==> src/rtl/edp_mul_seq.sv <==
`default_nettype none
// ============================================================================
// Module   : edp_mul_seq
// Brief    : Sequencer for an iterative add/shift multiply with optional
//            final subtract correction.
// Revision : 1.0
// ============================================================================
module edp_mul_seq #(
    parameter int MAX_STEPS = 36
) (
    input  logic       clk,
    input  logic       reset,
    input  logic       start,
    input  logic       abort,
    input  logic [5:0] steps,
    input  logic       sign_fix,
    input  logic       mq35,
    output logic       busy,
    output logic       done,
    output logic [1:0] ad_op,
    output logic [1:0] mq_sel,
    output logic       ar_clr,
    output logic       ar_load,
    output logic       arx_load,
    output logic [5:0] count
);

    localparam logic [2:0] c_IDLE  = 3'd0;
    localparam logic [2:0] c_LOAD  = 3'd1;
    localparam logic [2:0] c_STEP  = 3'd2;
    localparam logic [2:0] c_FIXUP = 3'd3;
    localparam logic [2:0] c_DONE  = 3'd4;

    localparam logic [5:0] c_MAX_STEPS = 6'(MAX_STEPS);

    localparam logic [1:0] c_AD_PASS = 2'b00;
    localparam logic [1:0] c_AD_ADD  = 2'b01;
    localparam logic [1:0] c_AD_SUB  = 2'b10;

    localparam logic [1:0] c_MQ_HOLD = 2'b00;
    localparam logic [1:0] c_MQ_SHR  = 2'b01;
    localparam logic [1:0] c_MQ_LOAD = 2'b11;

    logic [2:0] r_state;
    logic [2:0] w_next;
    logic [5:0] r_count;
    logic       r_fix;
    logic [5:0] w_clamped;

    assign w_clamped = (steps > c_MAX_STEPS) ? c_MAX_STEPS : steps;

    always_ff @(posedge clk) begin
        if (reset) begin
            r_state <= c_IDLE;
        end else begin
            r_state <= w_next;
        end
    end

    always_comb begin
        w_next = r_state;
        if (abort) begin
            w_next = c_IDLE;
        end else begin
            case (r_state)
                c_IDLE:  if (start) w_next = c_LOAD;
                c_LOAD: begin
                    if (r_count != 6'd0) w_next = c_STEP;
                    else                 w_next = r_fix ? c_FIXUP : c_DONE;
                end
                c_STEP:  if (r_count == 6'd1) w_next = r_fix ? c_FIXUP : c_DONE;
                c_FIXUP: w_next = c_DONE;
                c_DONE:  w_next = c_IDLE;
                default: w_next = c_IDLE;
            endcase
        end
    end

    // Iteration count and fix flag are only captured on an accepted start,
    // so a start arriving mid-sequence cannot disturb them.
    always_ff @(posedge clk) begin
        if (reset) begin
            r_count <= 6'd0;
            r_fix   <= 1'b0;
        end else if (abort) begin
            r_count <= 6'd0;
        end else if (r_state == c_IDLE && start) begin
            r_count <= w_clamped;
            r_fix   <= sign_fix;
        end else if (r_state == c_STEP && r_count != 6'd0) begin
            r_count <= r_count - 6'd1;
        end
    end

    always_comb begin
        busy     = (r_state != c_IDLE);
        done     = 1'b0;
        ad_op    = c_AD_PASS;
        mq_sel   = c_MQ_HOLD;
        ar_clr   = 1'b0;
        ar_load  = 1'b0;
        arx_load = 1'b0;
        count    = r_count;
        case (r_state)
            c_LOAD: begin
                mq_sel  = c_MQ_LOAD;
                ar_clr  = 1'b1;
                ar_load = 1'b1;
            end
            c_STEP: begin
                ad_op    = mq35 ? c_AD_ADD : c_AD_PASS;
                mq_sel   = c_MQ_SHR;
                ar_load  = 1'b1;
                arx_load = 1'b1;
            end
            c_FIXUP: begin
                ad_op   = c_AD_SUB;
                ar_load = 1'b1;
            end
            c_DONE:  done = 1'b1;
            default: ;
        endcase
    end

endmodule
`default_nettype wire

==> config.mk <==
export PLATFORM = asap7
export DESIGN_NAME = edp_mul_seq
export DESIGN_NICKNAME = d
export VERILOG_FILES = /design/src/rtl/edp_mul_seq.sv
export SDC_FILE = /design/constraint.sdc
export NUM_CORES = 1
export LEC_CHECK = 0
export BUFFER_PORTS_ARGS = -buffer_cell BUFx2_ASAP7_75t_R
export CELL_PAD_IN_SITES_DETAIL_PLACEMENT = 1
export CELL_PAD_IN_SITES_GLOBAL_PLACEMENT = 1
export CORE_MARGIN = 0.5
export CORE_UTILIZATION = 35
export CORNER = BC
export CTS_CLUSTER_SIZE = 10
export DETAILED_ROUTE_END_ITERATION = 8
export HOLD_SLACK_MARGIN = 2.0
export PLACE_DENSITY = 0.85
export SLEW_MARGIN = 5
export SYNTH_ARGS = -nofsm -noshare
export SYNTH_HDL_FRONTEND = slang
export SYNTH_SLANG_ARGS = --single-unit
==> constraint.sdc <==
# times in ps, capacitances in fF
create_clock -name clk -period 172 [get_ports clk]
set_input_delay 43 -clock clk [delete_from_list [all_inputs] [get_ports clk]]
set_output_delay 43 -clock clk [all_outputs]
set_load 1 [all_outputs]
======== Word-level counts from Yosys, hierarchy flattened ========
Cells that the tools add are included.
cells by class
  multiplexer cells ....................... 15
  eq/ne operators ......................... 7
  order comparisons ....................... 1
  bitwise logic cells ..................... 1
  reduce and logical (&&, ||, !) cells .... 10
  add/sub/neg operators ................... 1
operators by type and width
  cell                 number
  $mux 6               3
  $mux 3               4
  $pmux 3 s4           1
  $pmux 2 s2           2
  $eq 3x2->1 const B   2
  $eq 6x1->1 const B   1
  $gt 6x6->1 const B   1
  $reduce_bool 6->1    1
  $sub 6x1->6 const B  1
  $mux 1               5
  $ne 2x2->1 const B   2
  $reduce_and 2->1     2
  $eq 3x1->1 const B   1
  $eq 3x3->1 const B   1
  $logic_not 3->1      1
  $reduce_bool 3->1    1
  $reduce_or 3->1      1
  $logic_and 1x1->1    2
  $reduce_bool 2->1    1
  $reduce_or 2->1      1
  $not 1->1            1
word-level totals
  bits in registers ....................... 10
  word-level logic and storage cells ...... 38
  input bits .............................. 12
  output and inout bits ................... 15

======== Logic depth before layout (Yosys ltp) ========
Gate-level depths: netlist (run 1).
  word-level depth ........................ 4
  mapped depth ............................ 6
  gate-level depth less buffers ........... 5

======== Least setup slack after synthesis (run 1) ========
OpenSTA, ideal clock, no wires.
  path kind ............................... register to output
  start point ............................. reg r_state[0]
  end point ............................... out ad_op[0]
  buffers on the path ..................... 0
  arrival ................................. 126.4 ps
  cell stages (with the launch flop) ...... 5
  path slack .............................. 2.6 ps
  required time ........................... 129.0 ps
  cell sequence ........................... DFFHQNx1 -> INVx1 -> OR3x2 -> INVx6 -> AND2x2
on the way
  cells in the longest elaborated chain, start to end .. 2
  elaborated cells between the ends (all ways) .. 3
RTL lines
  element                 line  source
  from (decl)             44    logic [2:0] r_state;
  from (signal assigned)  54    r_state <= c_IDLE;
  from (signal assigned)  56    r_state <= w_next;
  $eq 3x2->1              104   case (r_state)
  $pmux 2 s2 (*)          104
  to (decl)               20    output logic [1:0] ad_op,
Mark *: on every way between the ends. The rest lies on a longest branch, timed or not.

======== Worst setup path in the final report (run 1) ========
  start point ............................. reg r_state[1]
  end point ............................... out mq_sel[0]
on the way
  cells in the longest elaborated chain, start to end .. 2
  elaborated cells between the ends (all ways) .. 3
RTL lines
  element                                   line  source
  $eq 3x2->1 or $eq 3x1->1 (tied branches)  104
  $pmux 2 s2 (*)                            104
  to (decl)                                 21    output logic [1:0] mq_sel,
Marks and branches as above.

==> impl_metrics.py, run 1 <==
metrics = {
    "outcome": {
        "status": "finished, violations left",
        "violations": "setup timing",
    },
    "timing": {
        "rsz0062_at_grt": "yes",
        "hold_viol": 0,
        "finClkSkew_ps": 1.335,
        "post-route-worst-setup-slack_ps": -19.71,
        "fin_crit_ps": 191.7,
        "min_period_over_period_pct": 111.5,
        "maxSlewHeadroom_pct": 85.64,
        "slew_violations": 0,
        "setup_violations": 12,
        "tightest_slew_ps": 45.94,
        "max_freq_mhz": 5216,
        "whs_ps": 33.81,
    },
    "critical_path": {
        "worstPathRequired_ps": 129,
        "cpMaxStageDelayCell": "DFFHQNx1",
        "worstPathArrival_ps": 149,
        "path_max_fanout": 5,
        "crit_chain": "OR3x2, INVx6, OR2x2, BUFx3",
        "max_stage_delay_ps": 48,
        "crit_path_end_kind": "output pin",
        "cp-start-kind": "flip-flop",
        "path_class": "flip-flop to output pin",
    },
    "global_route": {
        "grt_use_total_pct": 8.312,
        "grt_pass1_vias": 1092,
        "grt-ovfl-total": 0,
        "grt_max_degree": 11,
        "grt_pass1_wl_um": 456,
    },
    "detailed_routing": {
        "wl_m3_um": 148,
        "wl_um": 284,
        "drtIter0Drc": 12,
        "firstDrtPassIters": 3,
        "viasPerCell": 5.892,
        "num_vias": 1090,
        "drc": 0,
        "ant_nets": 0,
        "route.m4.wl_um": 23,
        "wire_per_inst_um": 1.535,
        "wl_m2_um": 103,
    },
    "synthesis": {
        "synthTopCellsByArea": "DFFHQNx1, OA21x2, AND3x1",
        "ys_ff_latch": 10,
        "syn_nets": 111,
        "synth_area_leader_cell": "DFFHQNx1",
        "avgSynthCellArea_um2": 0.1156,
        "synth-seq-area-share_pct": 25.48,
        "yosys.area.top_type_share_pct": 25.48,
        "syn-cell-area_um2": 11.45,
        "synth_cell_types": 28,
        "yosysWarnings": 1,
        "netlist_instances": 99,
    },
    "worst_hold_path": {
        "hold_path.class": "input port to flip-flop",
    },
    "power": {
        "ir_drop_uv": 6415,
        "p_per_area_nw_per_um2": 15070,
        "p_leak_nw": 13.15,
    },
    "clock_tree": {
        "clock-sinks": 10,
        "cts_buffers": 3,
        "postCtsHoldBufs": 0,
        "cts_max_path_buffers": 2,
        "root_buffer": "BUFx2",
        "cts.clk_slew.worst_paths_ps": 14,
        "worstSkewPairLatency_ps": 29,
        "cts_tree": "built",
        "htreeDepth": 1,
    },
    "floorplanning": {
        "start_util_pct": 35.60,
        "fp.dieArea_um2": 45.13,
        "num_rows": 21,
        "fp.dieH_um": 6.718,
        "die_w_um": 6.718,
        "core-area_um2": 32.15,
        "ios": 27,
    },
    "placement": {
        "place_area_um2": 14.87,
        "dp_hpwl_um": 214.1,
        "port_buffers": 26,
        "place_congestion": 0.4722,
    },
    "cells_and_area": {
        "antennaDiodeCount": 0,
        "areaGrowthSynthToFinish_pct": 49.81,
        "layout.nets": 157,
        "drive_above_1_share_pct": 62.94,
        "design_area_um2": 17.15,
        "mostFrequentLayoutCells": "BUFx2, BUFx3, INVx1",
    },
    "job": {
        "max-cap-violations": 0,
    },
}
cell usage after synthesis:
library cell	count
AND4x1	4
OA211x2	5
AND3x1	10
OR3x2	2
AO21x1	5
OA21x2	9
OR3x1	1
AO221x1	1
AND5x1	1
DFFHQNx1	10
XNOR2x2	4
NAND3x1	1
INVx6	1
NOR3x1	2
OR2x2	3
NOR2x1	2
AND4x2	3
OR4x1	2
AND2x2	4
BUFx6f	1
BUFx3	1
NAND2x1	5
OAI21x1	2
BUFx2	3
AOI211x1	1
AO32x1	2
INVx3	1
INVx1	13
flip-flops by register name, indices dropped and copies added, names as in the netlist:
name     count
count        6
r_state      3
r_fix        1
where the power goes:
| group | internal, mW | switching, mW | total [mW] |
|---|---|---|---|
| combinational | 0.0601 | 0.0479 | 0.108 |
| sequential | 0.0935 | 0.00378 | 0.0972 |
| clock | 0.0235 | 0.0296 | 0.0531 |
| total | 0.177 | 0.0813 | 0.258 |
what timing repair did:
item	CTS	global route
resized for setup	20	7
pin swaps	5	4
setup buffers	7	5
endpoints found under the setup margin	10	9
worst max-delay path, delay by kind of cell (launching register included):
kind | cells | cell delay [ps]
buffers and inverters | 2 | 19
DFF | 1 | 48
and+or+nand+nor | 2 | 51
final cells by class:
class	instances	area [um2]
inverters	15	0.8019
clock buffers	3	0.2187
flip-flops and latches	10	2.931
well taps	42	1.225
multi-input cells	69	7.800
repair buffers	46	4.170
fillers	248	15.00
layer usage:
layer / global-route usage (%) / part of all wire [%]
M2: 16.83 / 36
M3: 17.71 / 52
M4: 3.307 / 8.1
M5: 2.498 / 3.2
M6: 0 / 0
M7: 0 / 0
stage by stage:
stage,power [mW],util [%],cells,TNS [ps],setup slack (ps)
final,0.2585,53.33,185,-105.5,-19.71
after global routing,0.2670,53.33,185,-162.2,-24.63
after detailed placement,0.1920,46.26,170,0,3.983
after floorplan,0.1680,-,99,0,2.563
after CTS,0.2528,50.79,180,-68.01,-18.57
after global placement,0.1904,46.26,170,0,6.240
path summary, 6_finish.rpt:
| path | from | endpoint | slack, ps | cells past startpoint |
|---|---|---|---|---|
| worst max-delay path | r_state[1] | mq_sel[0] | -20 | 4 |
| worst min-delay path | sign_fix | r_fix | 34 | 2 |
| worst max register to register | r_state[2] | count[2] | -5 | 6 |
| worst min register to register | count[4] | count[4] | 59 | 2 |
cell families after synthesis:
logic type | share of synthesized area [%]
AOI/OAI and AO/OA | 23.82
xor gates and xnor gates | 5.605
buffers and inverters | 10.57
DFF | 25.48
and+or+nand+nor | 34.52
(Power assumes the default switching activity.)
==> run 2: changes to the inputs <==
--- a/config.mk
+++ b/config.mk
@@ -6,15 +6,13 @@
 export NUM_CORES = 1
 export LEC_CHECK = 0
 export BUFFER_PORTS_ARGS = -buffer_cell BUFx2_ASAP7_75t_R
-export CELL_PAD_IN_SITES_DETAIL_PLACEMENT = 1
-export CELL_PAD_IN_SITES_GLOBAL_PLACEMENT = 1
 export CORE_MARGIN = 0.5
-export CORE_UTILIZATION = 35
+export CORE_UTILIZATION = 46
 export CORNER = BC
 export CTS_CLUSTER_SIZE = 10
 export DETAILED_ROUTE_END_ITERATION = 8
 export HOLD_SLACK_MARGIN = 2.0
-export PLACE_DENSITY = 0.85
+export PLACE_DENSITY = 0.84
 export SLEW_MARGIN = 5
 export SYNTH_ARGS = -nofsm -noshare
 export SYNTH_HDL_FRONTEND = slang
==> impl_metrics.py, run 2 (same netlist as run 1, synthesis figures left out) <==
metrics = {
    "placement": {
        "place_area_um2": 14.81,
        "pre_cts_ws_ps": 4.361,
        "port_buffers": 26,
        "place_congestion": 0.4813,
        "dp.cells": 166,
        "dp_hpwl_um": 199.7,
    },
    "detailed_routing": {
        "firstDrtPassIters": 2,
        "num_vias": 1188,
        "drtIter0Drc": 6,
        "viasPerCell": 6.457,
        "drc": 0,
        "wl_um": 300,
        "wire_per_inst_um": 1.630,
        "ant_nets": 0,
    },
    "power": {
        "p_clk_share_pct": 26.3,
        "ir_drop_uv": 6588,
        "seqPwrFrac_pct": 34.9,
        "p_leak_nw": 13.42,
        "p_per_area_nw_per_um2": 15970,
        "p_comb_share_pct": 38.8,
        "switching_share_pct": 31.67,
        "p_int_mw": 0.1899,
        "p_switching_mw": 0.08804,
    },
    "cells_and_area": {
        "largest_reg_flops": 6,
        "layout_commonest_cell": "BUFx3",
        "antennaDiodeCount": 0,
        "mostFrequentLayoutCells": "BUFx3, BUFx2, INVx1",
        "n_fill_cell": 140,
        "layout.nets": 161,
        "drive_above_1_share_pct": 62.84,
        "final_util_pct": 72.89,
        "areaGrowthSynthToFinish_pct": 52.11,
        "finalNonFillerCells": 184,
        "design_area_um2": 17.41,
    },
    "global_route": {
        "grt-ovfl-total": 0,
        "grt_use_total_pct": 10.42,
        "grt_max_degree": 11,
        "grt_pass1_wl_um": 467,
        "grt_pass1_vias": 1119,
    },
    "timing": {
        "rsz0062_at_grt": "yes",
        "tightest_slew_ps": 49.23,
        "setup_violations": 12,
        "fin_crit_ps": 193.5,
        "min_period_over_period_pct": 112.5,
        "max_freq_mhz": 5168,
        "whs_ps": 30.75,
        "finClkSkew_ps": 2.532,
        "slew_violations": 0,
        "post-route-worst-setup-slack_ps": -21.52,
        "hold_viol": 0,
        "maxSlewHeadroom_pct": 84.61,
    },
    "critical_path": {
        "crit_path_end_kind": "output pin",
        "path_class": "flip-flop to output pin",
        "r2r_cells": 6,
        "worstPathArrival_ps": 151,
        "crit_chain": "INVx3, OR3x2, INVx6, OR2x2, BUFx3",
        "cpMaxStageDelayCell": "DFFHQNx1",
        "cp-start-kind": "flip-flop",
        "max_stage_delay_ps": 48,
        "path_max_fanout": 3,
        "worstPathRequired_ps": 129,
    },
    "worst_hold_path": {
        "hold_depth": 2,
        "hold_path.class": "input port to flip-flop",
    },
    "floorplanning": {
        "num_rows": 18,
        "ios": 27,
        "start_util_pct": 47.92,
        "die_w_um": 5.988,
        "core-area_um2": 23.88,
        "fp.dieH_um": 5.988,
        "fp.dieArea_um2": 35.86,
    },
    "outcome": {
        "violations": "setup timing",
        "status": "finished, violations left",
    },
    "clock_tree": {
        "cts_buffers": 3,
        "cts_tree": "built",
        "root_buffer": "BUFx2",
        "cts.clk_slew.worst_paths_ps": 18,
        "worstSkewPairLatency_ps": 31,
        "clock-sinks": 10,
        "htreeDepth": 1,
        "postCtsHoldBufs": 0,
        "cts_max_path_buffers": 2,
    },
    "job": {
        "max-cap-violations": 0,
    },
}
## run 2: cell types whose count changed in the layout (fill, tap and decap cells not counted), sizes merged
cell | before | now
BUF | 49 | 53
AND4 | 7 | 8
## run 2: path summary, 6_finish.rpt
kind,endpoint,slack (ps),start
worst min register to register,count[4],59,count[4]
worst max register to register,count[2],-5,r_state[2]
worst max-delay path,mq_sel[0],-22,r_state[2]
worst min-delay path,r_fix,31,sign_fix
## run 2: worst max-delay path: cells and delay by family, from the launching register on
kind          cells  cell delay, ps
simple gates      2              44
buf+inv           3              26
flops             1              48
## run 2: area by class of cell
cell class | count | area (um2) | share of cell area (%)
sequential | 10 | 2.931 | 16.83
tap | 36 | 1.050 | 6.030
clock buffer | 4 | 0.3353 | 1.926
multi-input combinational | 70 | 7.961 | 45.73
timing repair buffer | 49 | 4.330 | 24.87
inverter | 15 | 0.8019 | 4.606
## run 2: power by group through the flow
stage          clock network, mW  registers (mW)  logic, mW
2_1_floorplan                  0           0.101     0.0673
3_3_place_gp                   0           0.100     0.0904
3_5_place_dp                   0           0.100     0.0913
4_1_cts                   0.0721          0.0970      0.103
5_1_grt                   0.0751          0.0972      0.112
6_report                  0.0731          0.0970      0.108
## run 2: per-stage QoR
| stage | power (mW) | TNS (ps) |
|---|---|---|
| final | 0.2780 | -125.5 |
| after global routing | 0.2841 | -170.1 |
| after CTS | 0.2716 | -104.2 |
| after detailed placement | 0.1915 | 0 |
| after global placement | 0.1904 | 0 |
| after floorplan | 0.1680 | 0 |
## run 2: timing repair
item | 4_1_cts | 5_1_grt
setup endpoints to repair | 9 | 14
pin swaps | 9 | 3
setup buffers | 10 | 4
gates cloned | 0 | 1
gates resized for setup | 23 | 5
## run 2: per-layer routing
| metal | up-vias | routed length, um | track usage [%] |
|---|---|---|---|
| M2 | 620 | 94 | 21.31 |
| M3 | 92 | 161 | 22.94 |
| M6 | 0 | 0 | 0 |
| M7 | - | 0 | 0 |
| M4 | 25 | 33 | 3.269 |
| M5 | 0 | 11 | 2.993 |
| M1 | 451 | - | - |
==> run 3: changes to the inputs <==
==> constraint.sdc (replaced) <==
# times in ps, capacitances in fF
create_clock -name clk -period 172 [get_ports clk]
set_input_delay 43 -clock clk [delete_from_list [all_inputs] [get_ports clk]]
set_output_delay 43 -clock clk [all_outputs]
set_load 0.5 [all_outputs]
==> impl_metrics.py, run 3 (same netlist as run 1, synthesis figures left out) <==
metrics = {
    "cells_and_area": {
        "antennaDiodeCount": 0,
        "layout_commonest_cell": "BUFx2",
        "drive_above_1_share_pct": 61.54,
        "areaGrowthSynthToFinish_pct": 44.33,
        "finalNonFillerCells": 179,
        "layout.nets": 157,
        "design_area_um2": 16.52,
        "n_fill_cell": 137,
        "largest_reg_flops": 6,
        "mostFrequentLayoutCells": "BUFx2, BUFx3, INVx1",
    },
    "detailed_routing": {
        "route.m4.wl_um": 36,
        "wl_m3_um": 152,
        "maxUsedRoutingLayer": "M5",
        "wl_um": 287,
        "num_vias": 1140,
        "drtIter0Drc": 28,
        "drc": 0,
        "ant_nets": 0,
        "viasPerCell": 6.369,
        "wire_per_inst_um": 1.603,
        "wl_m2_um": 88,
        "firstDrtPassIters": 2,
    },
    "critical_path": {
        "crit_path_end_kind": "output pin",
        "worstPathRequired_ps": 129,
        "path_max_fanout": 4,
        "crit_chain": "INVx3, OR3x2, INVx6, OR2x2, BUFx3",
        "cpMaxStageDelayCell": "DFFHQNx1",
        "cp-start-kind": "flip-flop",
        "max_stage_delay_ps": 48,
        "path_class": "flip-flop to output pin",
        "worstPathArrival_ps": 149,
    },
    "global_route": {
        "grt_use_total_pct": 9.983,
        "grt_pass1_vias": 1075,
        "grt-ovfl-total": 0,
        "grt_pass1_wl_um": 442,
        "grt_max_degree": 11,
    },
    "timing": {
        "slew_violations": 0,
        "maxSlewHeadroom_pct": 84.37,
        "tightest_slew_ps": 50.01,
        "max_freq_mhz": 5221,
        "hold_viol": 0,
        "post-route-worst-setup-slack_ps": -19.55,
        "min_period_over_period_pct": 111.4,
        "setup_violations": 7,
        "fin_crit_ps": 191.6,
        "finClkSkew_ps": 1.431,
        "rsz0062_at_grt": "yes",
    },
    "power": {
        "ir_drop_uv": 4751,
        "p_total_mw": 0.2560,
        "p_leak_nw": 12.41,
        "p_per_area_nw_per_um2": 15500,
    },
    "clock_tree": {
        "clock-sinks": 10,
        "cts_buffers": 3,
        "root_buffer": "BUFx2",
        "cts.clk_slew.worst_paths_ps": 14,
        "cts_tree": "built",
        "cts_max_path_buffers": 2,
        "worstSkewPairLatency_ps": 29,
        "postCtsHoldBufs": 0,
        "htreeDepth": 1,
    },
    "floorplanning": {
        "ios": 27,
        "die_w_um": 5.988,
        "fp.dieArea_um2": 35.86,
        "start_util_pct": 47.92,
        "num_rows": 18,
        "core-area_um2": 23.88,
        "fp.dieH_um": 5.988,
    },
    "placement": {
        "dp.cells": 166,
        "dp_hpwl_um": 192.7,
        "pre_cts_ws_ps": 3.270,
        "port_buffers": 26,
        "place_area_um2": 14.81,
        "place_congestion": 0.4865,
    },
    "outcome": {
        "status": "finished, violations left",
        "violations": "setup timing",
    },
    "worst_hold_path": {
        "hold_path.class": "input port to flip-flop",
    },
    "job": {
        "max-cap-violations": 0,
    },
}
==> run 3: cell types whose count changed in the layout (fill, tap and decap cells not counted), sizes merged <==
| cell | delta |
|---|---|
| BUF | -5 |
==> run 3: what timing repair did <==
action | CTS | global route
endpoints found under the setup margin | 9 | 10
setup buffers | 7 | 2
resized for setup | 11 | 6
cloned | 0 | 1
pin swaps | 3 | 5
==> run 3: report_power, final <==
group          internal [mW]  switching (mW)
sequential            0.0934         0.00378
clock                 0.0236          0.0311
combinational         0.0574          0.0468
==> run 3: routing by layer <==
layer | vias to the layer above | GRT usage [%]
M7 | - | 0
M2 | 584 | 20.22
M5 | 0 | 2.993
M6 | 0 | 0
M4 | 23 | 3.269
M1 | 442 | -
M3 | 91 | 21.92
==> run 3: stage by stage <==
step	util, %	setup TNS (ps)	hold WS [ps]
6_report	69.17	-78.55	33.02
5_1_grt	69.17	-107.0	33.30
4_1_cts	66.91	-68.07	33.37
3_5_place_dp	62.03	0	57.93
3_3_place_gp	62.03	0	58.10
2_1_floorplan	-	0	53.34
==> run 3: worst paths after layout <==
| check | depth (start not counted) | to | startpoint | slack (ps) |
|---|---|---|---|---|
| max | 5 | mq_sel[0] | r_state[2] | -20 |
| min | 2 | r_fix | sign_fix | 33 |
| max reg2reg | 6 | count[0] | r_state[2] | 1 |
| min reg2reg | 2 | count[4] | count[4] | 59 |
==> run 3: area by class of cell <==
cell class              instances  area [um2]  area share (%)
multi-input cells              70       7.844           47.48
repair buffers                 45       3.689           22.33
flip-flops and latches         10       2.931           17.74
inverters                      15      0.7873           4.766
well taps                      36       1.050           6.355
clock buffers                   3      0.2187           1.324
==> run 3: critical path, delay by kind of cell, from the launching register on <==
family | cells | cell delay (ps)
AND/OR/NAND/NOR | 2 | 45
buffers and inverters | 3 | 25
flip-flops | 1 | 48
